`config.mk`:
```
export PLATFORM = asap7
export DESIGN_NAME = hex_scan_ctrl
export DESIGN_NICKNAME = d
export VERILOG_FILES = /design/src/rtl/hex_scan_ctrl_pkg.sv /design/src/rtl/hex_scan_ctrl_scan_timer.sv /design/src/rtl/hex_scan_ctrl.sv
export SDC_FILE = /design/constraint.sdc
export NUM_CORES = 1
export LEC_CHECK = 0
export ABC_CLOCK_PERIOD_IN_PS = 380
export BUFFER_PORTS_ARGS = -buffer_cell BUFx3_ASAP7_75t_R
export CORE_UTILIZATION = 55
export CORNER = TC
export DETAILED_ROUTE_END_ITERATION = 10
export MAX_ROUTING_LAYER = M5
export PLACE_DENSITY_LB_ADDON = 0.08
export SYNTH_ARGS = -nofsm -noshare
export SYNTH_HDL_FRONTEND = slang
export SYNTH_SLANG_ARGS = --single-unit
```
`constraint.sdc`:
```
# times in ps, capacitances in fF
create_clock -name Clock -period 380 [get_ports Clock]
set_clock_uncertainty 15 [all_clocks]
set_input_delay 76 -clock Clock [delete_from_list [all_inputs] [get_ports Clock]]
set_output_delay 76 -clock Clock [all_outputs]
set_load 2 [all_outputs]
```
`src/rtl/hex_scan_ctrl_pkg.sv`:
```
// Shared types and helpers for the hex display scan controller.
package hex_scan_ctrl_pkg;

  // Scan phase: dark blanking gap, or one digit position shown.
  typedef enum logic {
    ST_GAP  = 1'b0,
    ST_SHOW = 1'b1
  } scan_state_e;

  // Number of bits needed to hold values 0..value-1.
  function automatic int clog2(input int value);
    int r;
    r = 0;
    while ((1 << r) < value) r++;
    return r;
  endfunction

  function automatic int max2(input int a, input int b);
    return (a > b) ? a : b;
  endfunction

endpackage

```
`src/rtl/hex_scan_ctrl_scan_timer.sv`:
```
// Loadable down-counter with a zero flag. Holds at zero until reloaded.
module scan_timer #(
  parameter int           W       = 8,
  parameter logic [W-1:0] RST_VAL = '0
) (
  input  logic         i_clk,
  input  logic         i_rst_n,
  input  logic         i_load,
  input  logic [W-1:0] i_load_val,
  output logic         o_zero
);

  logic [W-1:0] r_count;

  // Reload takes priority; otherwise count down and park at zero.
  always_ff @(posedge i_clk or negedge i_rst_n) begin
    if (!i_rst_n) begin
      r_count <= RST_VAL;
    end else if (i_load) begin
      r_count <= i_load_val;
    end else if (r_count != '0) begin
      r_count <= r_count - 1'b1;
    end
  end

  assign o_zero = (r_count == '0);

endmodule

```
`src/rtl/hex_scan_ctrl.sv`:
```
// Time-multiplexed scan controller for a shared 7-segment decoder.
// Alternates a dark GAP with a SHOW slot per digit, round-robin.
// Everything the display sees (nibble, enables, blank) is snapshotted
// at SHOW entry so mid-slot writes or input changes cannot tear a digit.
import hex_scan_ctrl_pkg::*;

module hex_scan_ctrl #(
  parameter int NUM_DIGITS = 4,
  parameter int DWELL_CYC  = 50000,
  parameter int GAP_CYC    = 500,
  parameter int AW         = clog2(NUM_DIGITS)
) (
  input  logic                  Clock,
  input  logic                  Resetn,
  input  logic                  WrEn,
  input  logic [AW-1:0]         WrAddr,
  input  logic [3:0]            WrData,
  input  logic [NUM_DIGITS-1:0] BlankMask,
  input  logic                  LzEnable,
  output logic [3:0]            Nibble,
  output logic [NUM_DIGITS-1:0] DigitEn_n,
  output logic                  Blank,
  output logic                  FrameTick,
  output scan_state_e           o_dbg_state
);

  localparam int TW_RAW = clog2(max2(DWELL_CYC, GAP_CYC));
  localparam int TW     = (TW_RAW < 1) ? 1 : TW_RAW;

  localparam logic [TW-1:0]         GAP_LOAD   = TW'(GAP_CYC - 1);
  localparam logic [TW-1:0]         DWELL_LOAD = TW'(DWELL_CYC - 1);
  localparam logic [NUM_DIGITS-1:0] ALL_DARK   = '1;
  localparam logic [AW-1:0]         LAST_IDX   = AW'(NUM_DIGITS - 1);

  scan_state_e           r_state;
  scan_state_e           w_state_nxt;
  logic [AW-1:0]         r_index;
  logic [3:0]            r_digit     [NUM_DIGITS];
  logic [3:0]            w_digit_fwd [NUM_DIGITS];
  logic                  w_wr_ok;
  logic                  w_tmr_zero;
  logic                  w_load;
  logic [TW-1:0]         w_load_val;
  logic                  w_show_entry;
  logic                  w_show_exit;
  logic                  w_upper_nz;
  logic                  w_suppressed;
  logic                  w_lit;
  logic [NUM_DIGITS-1:0] w_en_lit;
  logic [3:0]            r_nibble;
  logic [NUM_DIGITS-1:0] r_digit_en_n;
  logic                  r_blank;
  logic                  r_frame_tick;

  assign w_wr_ok = WrEn && (int'(WrAddr) < NUM_DIGITS);

  // Reset is treated as a GAP entry, so the timer starts at the GAP load
  // value and the first SHOW comes exactly GAP_CYC cycles after release.
  scan_timer #(
    .W       (TW),
    .RST_VAL (GAP_LOAD)
  ) u_timer (
    .i_clk      (Clock),
    .i_rst_n    (Resetn),
    .i_load     (w_load),
    .i_load_val (w_load_val),
    .o_zero     (w_tmr_zero)
  );

  // Digit buffer; out-of-range addresses are dropped.
  always_ff @(posedge Clock or negedge Resetn) begin
    if (!Resetn) begin
      for (int i = 0; i < NUM_DIGITS; i++) r_digit[i] <= 4'h0;
    end else if (w_wr_ok) begin
      r_digit[WrAddr] <= WrData;
    end
  end

  // Buffer view with this edge's write applied, so a write on the SHOW
  // entry edge is what gets displayed.
  always_comb begin
    for (int i = 0; i < NUM_DIGITS; i++) begin
      w_digit_fwd[i] = r_digit[i];
      if (w_wr_ok && (int'(WrAddr) == i)) w_digit_fwd[i] = WrData;
    end
  end

  // Leading-zero suppression and lit decision for the upcoming digit.
  always_comb begin
    w_upper_nz = 1'b0;
    for (int i = 0; i < NUM_DIGITS; i++) begin
      if ((i >= int'(r_index)) && (w_digit_fwd[i] != 4'h0)) w_upper_nz = 1'b1;
    end
    w_suppressed = LzEnable && (r_index != '0) && !w_upper_nz;
    w_lit        = !BlankMask[r_index] && !w_suppressed;
    w_en_lit          = ALL_DARK;
    w_en_lit[r_index] = 1'b0;
  end

  // Phase state register.
  always_ff @(posedge Clock or negedge Resetn) begin
    if (!Resetn) r_state <= ST_GAP;
    else         r_state <= w_state_nxt;
  end

  // Next phase and timer reload; every phase entry reloads the timer.
  always_comb begin
    w_state_nxt  = r_state;
    w_load       = 1'b0;
    w_load_val   = GAP_LOAD;
    w_show_entry = 1'b0;
    w_show_exit  = 1'b0;
    case (r_state)
      ST_GAP: begin
        if (w_tmr_zero) begin
          w_state_nxt  = ST_SHOW;
          w_load       = 1'b1;
          w_load_val   = DWELL_LOAD;
          w_show_entry = 1'b1;
        end
      end
      ST_SHOW: begin
        if (w_tmr_zero) begin
          w_state_nxt = ST_GAP;
          w_load      = 1'b1;
          w_load_val  = GAP_LOAD;
          w_show_exit = 1'b1;
        end
      end
      default: begin
        w_state_nxt = ST_GAP;
        w_load      = 1'b1;
        w_load_val  = GAP_LOAD;
      end
    endcase
  end

  // Display outputs: snapshot on SHOW entry, go dark and advance on exit.
  always_ff @(posedge Clock or negedge Resetn) begin
    if (!Resetn) begin
      r_index      <= '0;
      r_nibble     <= 4'h0;
      r_digit_en_n <= ALL_DARK;
      r_blank      <= 1'b1;
      r_frame_tick <= 1'b0;
    end else begin
      r_frame_tick <= 1'b0;
      if (w_show_entry) begin
        r_nibble     <= w_digit_fwd[r_index];
        r_digit_en_n <= w_lit ? w_en_lit : ALL_DARK;
        r_blank      <= !w_lit;
      end else if (w_show_exit) begin
        r_digit_en_n <= ALL_DARK;
        r_blank      <= 1'b1;
        if (r_index == LAST_IDX) begin
          r_index      <= '0;
          r_frame_tick <= 1'b1;
        end else begin
          r_index <= r_index + 1'b1;
        end
      end
    end
  end

  assign Nibble      = r_nibble;
  assign DigitEn_n   = r_digit_en_n;
  assign Blank       = r_blank;
  assign FrameTick   = r_frame_tick;
  assign o_dbg_state = r_state;

endmodule

```
==> impl_metrics.tcl, run 1 <==
set metrics [dict create \
    crit_slowest_cell "DFFASRHQNx1" \
    wire_per_inst_microns 1.64 \
    drt-initial-drc-count 57 \
    initial_utilization_pct 57.2 \
    worstMarginPinSlew_ps 162 \
    ys_ff_latch 45 \
    hold_violations 0 \
    cap_violations 0 \
    port_buffers 24 \
    yosysSeqAreaShare_pct 47.6 \
    yosysMostFrequentCell "DFFASRHQNx1" \
    holdWs_ps 14.3 \
    final_core_util_pct 66.6 \
    critical_path_class "flop to flop" \
    cts_buffers 5 \
    area_growth_pct 16.4 \
    fmax_ghz 2.95 \
    cts.sinks 45 \
    cts_hold_buf 0 \
    clockBufferDepth 2 \
    placementRows 29 \
    pwr_density_cell_nw_per_um2 5660 \
    routed_wl_microns 613 \
    tns_ps 0 \
    die_w_microns 10.1 \
    drive_above_1_share_pct 34.3 \
    drv_slew 0 \
    grt_pass1_wl_mm 1.02 \
    synthesis.area_sq_um 35.8 \
    grt_usage_pct 10.2 \
    fin_crit_sh_pct 89.2 \
    grt_max_degree 46 \
    finalNetCount 328 \
    p_leak_nw 31.6 \
    antenna_left 0 \
    die_h_microns 10.1 \
    rsz0062_at_grt "no" \
    coreArea_sq_um 62.6 \
    synth.area.top_cells "DFFASRHQNx1 48%, AO21x1 5.6%, OA21x2 5.1%" \
    cts-root-buf "BUFx2" \
    async_reset_ff_share_pct 100 \
    clk_latency_ps 56 \
    vias_per_cell 6.47 \
    peakVddDrop_v 0.00189 \
    path_clk_slew_ps 42 \
    drtPass1Iterations 3 \
    status "complete, no violations" \
    critPathMaxFanout 6 \
    ys.flop_type "DFFASRHQNx1" \
    place_congestion 0.565 \
    min_path_type "input pin to asynchronous set/reset pin" \
    cts_tree "built" \
    synth.top_cells.by_count "45 x DFFASRHQNx1, 28 x INVx1, 23 x AO21x1" \
    die-area_sq_um 101 \
    ioPinCount 25 \
    h-tree-depth 2 \
    endpoint_kind "flop" \
    period_minus_slack_ps 339 \
    grt_pass1_vias 2173 \
    crit_chain "AND5x2, AND3x1, AND4x2, NAND2x1, XOR2x2, AND2x2" \
    syn_inst 243 \
    critical-path-max-stage-delay_ps 83 \
    arrival_ps 365 \
    synthDistinctLibCells 36 \
    cts_resized 0 \
    synth_top_area_share_pct 47.6 \
    via_count 2413 \
    startpoint_type "flop" \
    yosys.area.top_type "DFFASRHQNx1" \
    cts_setup_buffers 0 \
    syn_avg_cell_area_sq_um 0.147 \
    dp_hpwl_microns 455 \
    remaining_drc_errors 0 \
    max-slew-margin-rel_pct 49.2 \
    required_ps 406 \
    rrSetupSlack_ps 41 \
    yosys_warnings 1 \
    setup_viol 0 \
    grt_overflow 0 \
    diodes 0 \
]
[layout make-up]
type / instances / area, sq um
fillers: 354 / 20.9
flip-flops and latches: 45 / 17.1
multi-input cells: 156 / 16.3
repair buffers: 31 / 2.71
tie cells: 45 / 1.97
well taps: 58 / 1.69
inverters: 30 / 1.36
clock buffers: 6 / 0.437
clock inverters: 2 / 0.175
[critical path, delay by kind of cell, from the launching register on]
family / cells / cell delay [ps]
simple gates: 5 / 188
xor+xnor: 1 / 37
flops: 1 / 83
[stage by stage]
step | instance area (sq um) | power, W | instances | setup slack, ps
finish | 41.7 | 0.000236 | 373 | 41.2
CTS | 41.7 | 0.000238 | 373 | 43.4
global route | 41.7 | 0.000245 | 373 | 35.2
global placement | 41.1 | 0.000175 | 365 | 42.6
detailed placement | 41.1 | 0.000175 | 365 | 40.6
floorplan | 37.7 | 0.000164 | 287 | 58.8
[flip-flops by register name, summed over array words and instances (netlist names)]
signal and cells:
Blank 1, DigitEn_n 4, FrameTick 1, Nibble 4, o_dbg_state 1, r_digit 16, r_index 2, u_timer.r_count 16
[where the power goes]
group	internal [W]	switching, W	total [W]
combinational	0.0000232	0.0000249	0.0000481
clock	0.0000189	0.0000456	0.0000644
sequential	0.000118	0.00000529	0.000124
[placed cells by master, fill, tap and decap left out]
cell,count
DFFASRHQNx1,45
TIEHIx1,45
BUFx3,31
INVx1,28
AO21x1,23
OA21x2,18
OA211x2,10
AND2x2,10
NOR2x1,10
OR3x1,10
AND3x1,9
OR2x2,8
AND4x1,8
OR4x1,7
AOI21x1,6
NAND2x1,6
BUFx2,6
XNOR2x2,5
AND4x2,4
OA22x2,3
OAI21x1,3
AND5x1,2
NAND3x1,2
AO21x2,2
XOR2x2,2
INVx3,2
AOI211x1,2
AND5x2,1
AND2x4,1
OR2x4,1
NAND2x2,1
INVx2,1
OR3x2,1
OR5x1,1
INVx5,1
[routing by layer]
layer / GRT usage [%] / wire [microns]
M2: 19.7 / 243
M7: - / 0
M5: 1.90 / 15
M6: - / 0
M3: 14.7 / 293
M4: 2.19 / 60
[final timing paths]
check / startpoint / cells after the start / endpoint
setup / recovery: u_timer.r_count[0] / 6 / u_timer.r_count[11]
hold / removal: Resetn / 1 / u_timer.r_count[15]
setup reg to reg: u_timer.r_count[0] / 6 / u_timer.r_count[11]
hold reg to reg: DigitEn_n[0] / 1 / DigitEn_n[0]
max in group asynchronous: Resetn / 1 / DigitEn_n[3]
min in group Clock: WrData[0] / 2 / r_digit[0]
[kinds of logic after synthesis]
group / after synthesis / share of synthesized area [%]
and+or+nand+nor: 82 / 22.6
AOI/OAI and AO/OA: 67 / 19.7
DFF: 45 / 47.6
buffers and inverters: 41 / 6.80
xor gates and xnor gates: 7 / 3.13
other: 1 / 0.122
Note: power is estimated with default switching activity, not from simulation.
==> inputs of run 2 (changes only) <==
--- a/config.mk
+++ b/config.mk
@@ -7,11 +7,12 @@
 export LEC_CHECK = 0
 export ABC_CLOCK_PERIOD_IN_PS = 380
 export BUFFER_PORTS_ARGS = -buffer_cell BUFx3_ASAP7_75t_R
+export CORE_ASPECT_RATIO = 0.7
 export CORE_UTILIZATION = 55
 export CORNER = TC
 export DETAILED_ROUTE_END_ITERATION = 10
 export MAX_ROUTING_LAYER = M5
-export PLACE_DENSITY_LB_ADDON = 0.08
+export PLACE_DENSITY_LB_ADDON = 0.05
 export SYNTH_ARGS = -nofsm -noshare
 export SYNTH_HDL_FRONTEND = slang
 export SYNTH_SLANG_ARGS = --single-unit
==> impl_metrics.tcl, run 2 (synthesized netlist as in run 1, its figures left out) <==
set metrics [dict create \
    drv_slew 0 \
    critical_path_class "flop to flop" \
    routed_wl_microns 637 \
    clk_latency_ps 55 \
    grt_pass1_vias 2153 \
    cp-startpoint "u_timer.r_count[0]" \
    diodes 0 \
    fmax_ghz 3.11 \
    critPathMaxFanout 6 \
    die_w_microns 11.6 \
    final_cells 363 \
    ioPinCount 25 \
    path_clk_slew_ps 39 \
    die_h_microns 8.75 \
    regArea_sq_um 17.1 \
    grt_overflow 0 \
    p_leak_nw 31.7 \
    cts.sinks 45 \
    clockBufferDepth 2 \
    initial_utilization_pct 57.5 \
    grt_usage_pct 10.0 \
    area_growth_pct 15.8 \
    required_ps 405 \
    power.total_w 0.000242 \
    worstMarginPinSlew_ps 158 \
    cts_tree "built" \
    rsz0062_at_grt "no" \
    min_path_type "input pin to asynchronous set/reset pin" \
    dp_hpwl_microns 484 \
    coreArea_sq_um 62.3 \
    dpl_cell_area_sq_um 40.8 \
    max-slew-margin-rel_pct 50.6 \
    placed_cells 355 \
    endpoint_kind "flop" \
    final_design_area_no_fill_sq_um 41.5 \
    h-tree-depth 2 \
    drt-initial-drc-count 99 \
    top_regs "r_digit: 16 flops, u_timer.r_count: 16 flops" \
    cap_violations 0 \
    grt_max_degree 46 \
    cts_setup_buffers 0 \
    pwr_density_cell_nw_per_um2 5830 \
    antenna_left 0 \
    vias_per_cell 6.93 \
    cts_buffers 5 \
    tns_ps 0 \
    setup_viol 0 \
    peakVddDrop_v 0.00167 \
    port_buffers 24 \
    grt_pass1_wl_mm 1.02 \
    wire_per_inst_microns 1.75 \
    startpoint_type "flop" \
    status "complete, no violations" \
    finalNetCount 328 \
    cts_hold_buf 0 \
    arrival_ps 347 \
    fillers 348 \
    fin_crit_sh_pct 84.7 \
    final_core_util_pct 66.6 \
    drtPass1Iterations 4 \
    place_congestion 0.599 \
    multi_input_area_sq_um 16.3 \
    placementRows 24 \
    rr_startpoint "u_timer.r_count[0]" \
    via_count 2515 \
    remaining_drc_errors 0 \
    period_minus_slack_ps 322 \
    cts-root-buf "BUFx2" \
    cts_resized 0 \
    mostFrequentLayoutCells "45 x DFFASRHQNx1, 45 x TIEHIx1, 31 x BUFx3" \
    drive_above_1_share_pct 34.3 \
    die-area_sq_um 102 \
    hold_violations 0 \
]
-- run 2: cell type report --
class	instances	area share [%]
clock buffers	7	1.48
clock inverters	1	0.176
inverters	30	3.27
multi-input cells	156	39.3
flip-flops and latches	45	41.1
well taps	48	3.38
tie cells	45	4.75
repair buffers	31	6.54
-- run 2: worst paths after layout --
path,cells past startpoint,slack (ps),to
setup reg to reg,6,58,u_timer.r_count[11]
min in group Clock,2,28,r_digit[0]
hold / removal,1,16,u_timer.r_count[15]
setup / recovery,6,58,u_timer.r_count[11]
hold reg to reg,1,42,DigitEn_n[0]
max in group asynchronous,1,248,DigitEn_n[2]
-- run 2: critical path, stage by stage, from the launching register on --
cell and delay [ps]:
DFFASRHQNx1 83, AND5x2 55, AND3x1 32, AND4x2 47, NAND2x1 18, XOR2x2 36, AND2x2 19
-- run 2: power by group --
group	switching, W	total, W	leakage [nW]	internal, W
combinational	0.0000256	0.0000489	23.0	0.0000232
sequential	0.00000504	0.000123	8.00	0.000118
clock	0.0000434	0.0000693	0.725	0.0000259
-- run 2: per-stage QoR --
stage               hold WS (ps)  worst slack [ps]
finish                      15.8              58.0
global route                18.3              52.5
CTS                         20.9              58.5
detailed placement          43.5              41.1
global placement            43.5              43.5
floorplan                   34.3              58.8
-- run 2: routing by layer --
layer  wire [microns]  GRT usage, %  vias to the layer above
M1                  -             -                      937
M2                265          20.6                     1379
M3                274          12.8                      173
M4                 76          2.40                       26
M5                 21          2.40                        0
M6                  0             -                        0
M7                  0             -                        -
==> inputs of run 3 (changes only) <==
--- a/config.mk
+++ b/config.mk
@@ -5,10 +5,11 @@
 export SDC_FILE = /design/constraint.sdc
 export NUM_CORES = 1
 export LEC_CHECK = 0
-export ABC_CLOCK_PERIOD_IN_PS = 380
+export ABC_AREA = 1
+export ABC_CLOCK_PERIOD_IN_PS = 274
 export BUFFER_PORTS_ARGS = -buffer_cell BUFx3_ASAP7_75t_R
 export CORE_ASPECT_RATIO = 0.7
-export CORE_UTILIZATION = 55
+export CORE_UTILIZATION = 54
 export CORNER = TC
 export DETAILED_ROUTE_END_ITERATION = 10
 export MAX_ROUTING_LAYER = M5
==> constraint.sdc (replaced) <==
# times in ps, capacitances in fF
create_clock -name Clock -period 274 [get_ports Clock]
set_clock_uncertainty 15 [all_clocks]
set_input_delay 54.8 -clock Clock [delete_from_list [all_inputs] [get_ports Clock]]
set_output_delay 54.8 -clock Clock [all_outputs]
set_load 2 [all_outputs]
==> impl_metrics.tcl, run 3 <==
set metrics [dict create \
    h-tree-depth 2 \
    final_core_util_pct 73.1 \
    mostFrequentLayoutCells "62 x BUFx3, 49 x INVx1, 45 x DFFASRHQNx1, 45 x TIEHIx1, 33 x NOR2x1" \
    min_path_type "input pin to flop" \
    fmax_ghz 3.53 \
    ioPinCount 25 \
    coreArea_sq_um 62.6 \
    grt_overflow 0 \
    rrSetupSlack_ps -10 \
    crit_chain "NAND2x2, NOR2x2, NAND2x2, NOR2x2, NAND3x2, NOR2x2, NAND2x1, AOI21x1, AOI21x1" \
    gr-usage-m3_pct 12.7 \
    fillers 340 \
    place_congestion 0.598 \
    yosys_warnings 1 \
    status "finished, violations left" \
    holdPathStages 2 \
    synth_compound_area_share_pct 18.1 \
    top_regs "r_digit: 16 flops, u_timer.r_count: 16 flops" \
    finalNetCount 382 \
    vias_per_cell 5.92 \
    grt_usage_pct 10.4 \
    dp_hpwl_microns 515 \
    layout_commonest_cell "BUFx3" \
    worstMarginPinSlew_ps 125 \
    yosysMostFrequentCell "INVx1" \
    failed_checks "negative setup slack" \
    critical-path-max-stage-delay_ps 79 \
    fin_crit_sh_pct 104 \
    synthDistinctLibCells 26 \
    async_reset_ff_share_pct 100 \
    hold_path_end "r_digit[14]" \
    critPathMaxFanout 4 \
    synth.area.top_cells "DFFASRHQNx1 48%, NOR2x1 8.4%, INVx1 6.1%" \
    rsz0062_at_grt "yes" \
    synth_comb_area_leader "simple AND/OR/NAND/NOR gates" \
    setup_viol 13 \
    holdWs_ps 4.15 \
    synthAdderAreaFrac_pct 0 \
    yosysSeqAreaShare_pct 47.9 \
    drtPass1Iterations 3 \
    cp_num_buf_inv 0 \
    required_ps 296 \
    clockBufferDepth 2 \
    drive_above_1_share_pct 31.4 \
    ys_ff_latch 45 \
    critical_path_class "flop to flop" \
    p_leak_nw 38.0 \
    cap_violations 0 \
    synth_xor_area_share_pct 2.25 \
    cts-root-buf "BUFx2" \
    period_minus_slack_ps 284 \
    rr_startpoint "u_timer.r_count[1]" \
    setup_ws_ps -9.61 \
    use_m4_pct 2.79 \
    endpoint_kind "flop" \
    die-area_sq_um 103 \
    routed_wl_microns 638 \
    arrival_ps 305 \
    max-slew-margin-rel_pct 60.8 \
    startpoint_type "flop" \
    die_h_microns 8.80 \
    worstRegToRegCells 9 \
    grt_pass1_wl_mm 1.05 \
    timing.rr.end "DigitEn_n[1]" \
    antenna_left 0 \
    area_growth_pct 28.6 \
    drv_slew 0 \
    wire_per_inst_microns 1.53 \
    synth.top_cells.by_count "50 x INVx1, 45 x DFFASRHQNx1, 34 x NOR2x1" \
    ys.flop_type "DFFASRHQNx1" \
    pwr_density_cell_nw_per_um2 7670 \
    grt_max_degree 36 \
    yosys.area.top_type "DFFASRHQNx1" \
    syn_inst 253 \
    clk_latency_ps 56 \
    synth_top_area_share_pct 47.9 \
    remaining_drc_errors 0 \
    die_w_microns 11.7 \
    via_count 2467 \
    path_clk_slew_ps 43 \
    placementRows 24 \
    peakVddDrop_v 0.00274 \
    cts_buffers 5 \
    cp_common_cell "NOR2x2" \
    min-delay-start "WrData[2]" \
    gr-max-usage-layer "M2" \
    crit_cells 9 \
    use_m2_pct 22.6 \
    cts.sinks 45 \
    drt-initial-drc-count 86 \
    cts_tree "built" \
    crit_slowest_cell "DFFASRHQNx1" \
    yosys.area_share.simple_pct 24.3 \
    initial_utilization_pct 56.9 \
    grt_pass1_vias 2118 \
    synthesis.area_sq_um 35.6 \
    hold_violations 0 \
    port_buffers 24 \
    diodes 0 \
    syn_avg_cell_area_sq_um 0.141 \
    crit_family "simple AND/OR/NAND/NOR gates" \
]
run 3: cell count changes in the layout (fill, tap and decap cells not counted), sizes merged, moves of 8 or more:
cell / delta
AO21: -14
NAND2: +18
BUF: +36
OAI21: +14
OR2: -8
OA21: -10
NOR2: +28
INV: +22
AND4: -12
OR3: -8
OA211: -10
run 3: logic make-up (layout without fill, tap and decap cells):
logic type	count (synthesis)	count (layout)
simple gates	89	89
compound gates	58	58
buf+inv	55	127
flops	45	45
xor+xnor	5	5
other cells	1	45
run 3: final cells by class:
| cell class | count | area (sq um) | area share [%] |
|---|---|---|---|
| sequential | 45 | 17.1 | 37.2 |
| multi-input combinational | 152 | 16.3 | 35.5 |
| timing repair buffer | 68 | 6.08 | 13.3 |
| inverter | 51 | 2.32 | 5.06 |
| tie | 45 | 1.97 | 4.30 |
| tap | 48 | 1.40 | 3.06 |
| clock buffer | 6 | 0.569 | 1.24 |
| clock inverter | 2 | 0.146 | 0.318 |
run 3: worst reg2reg max path, stage delays in order (launching register included):
cell	delay (ps)
DFFASRHQNx1	79
NAND2x2	23
NOR2x2	17
NAND2x2	19
NOR2x2	17
NAND3x2	21
NOR2x2	20
NAND2x1	17
AOI21x1	21
AOI21x1	17
run 3: where the power goes:
| group | total, W | internal, W | switching (W) |
|---|---|---|---|
| Sequential | 0.000170 | 0.000165 | 0.00000498 |
| Combinational | 0.0000803 | 0.0000333 | 0.0000470 |
| Clock | 0.000101 | 0.0000370 | 0.0000636 |
run 3: per-layer routing:
metal	wire (microns)	part of all wire, %
M4	75	12
M3	270	42
M5	10	1.6
M6	0	0
M7	0	0
M2	282	44
run 3: worst max path at each step:
| stage | startpoint | to |
|---|---|---|
| finish | u_timer.r_count[1] | DigitEn_n[1] |
| global route | u_timer.r_count[1] | DigitEn_n[3] |
| CTS | u_timer.r_count[1] | DigitEn_n[3] |
| detailed placement | WrAddr[1] | DigitEn_n[1] |
| global placement | WrAddr[1] | DigitEn_n[3] |
| floorplan | u_timer.r_count[0] | DigitEn_n[3] |
run 3: stage by stage:
stage	setup TNS, ps	power [W]	cell area [sq um]	cells	setup slack, ps
3_3_place_gp	-37.7	0.000254	43.7	398	-9.28
2_1_floorplan	-125	0.000229	37.6	297	-13.9
6_report	-86.3	0.000351	45.8	417	-9.61
3_5_place_dp	-49.1	0.000255	43.7	398	-9.53
4_1_cts	-78.6	0.000352	44.7	410	-11.6
5_1_grt	-229	0.000363	45.8	417	-20.1
run 3: repair_timing:
item / 4_1_cts / 5_1_grt
pin swaps: 6 / 13
hold endpoints to repair: 23 / 1
gates resized for setup: 0 / 9
setup endpoints to repair: 15 / 23
hold buffers: 2 / 1
setup buffers: 2 / 6
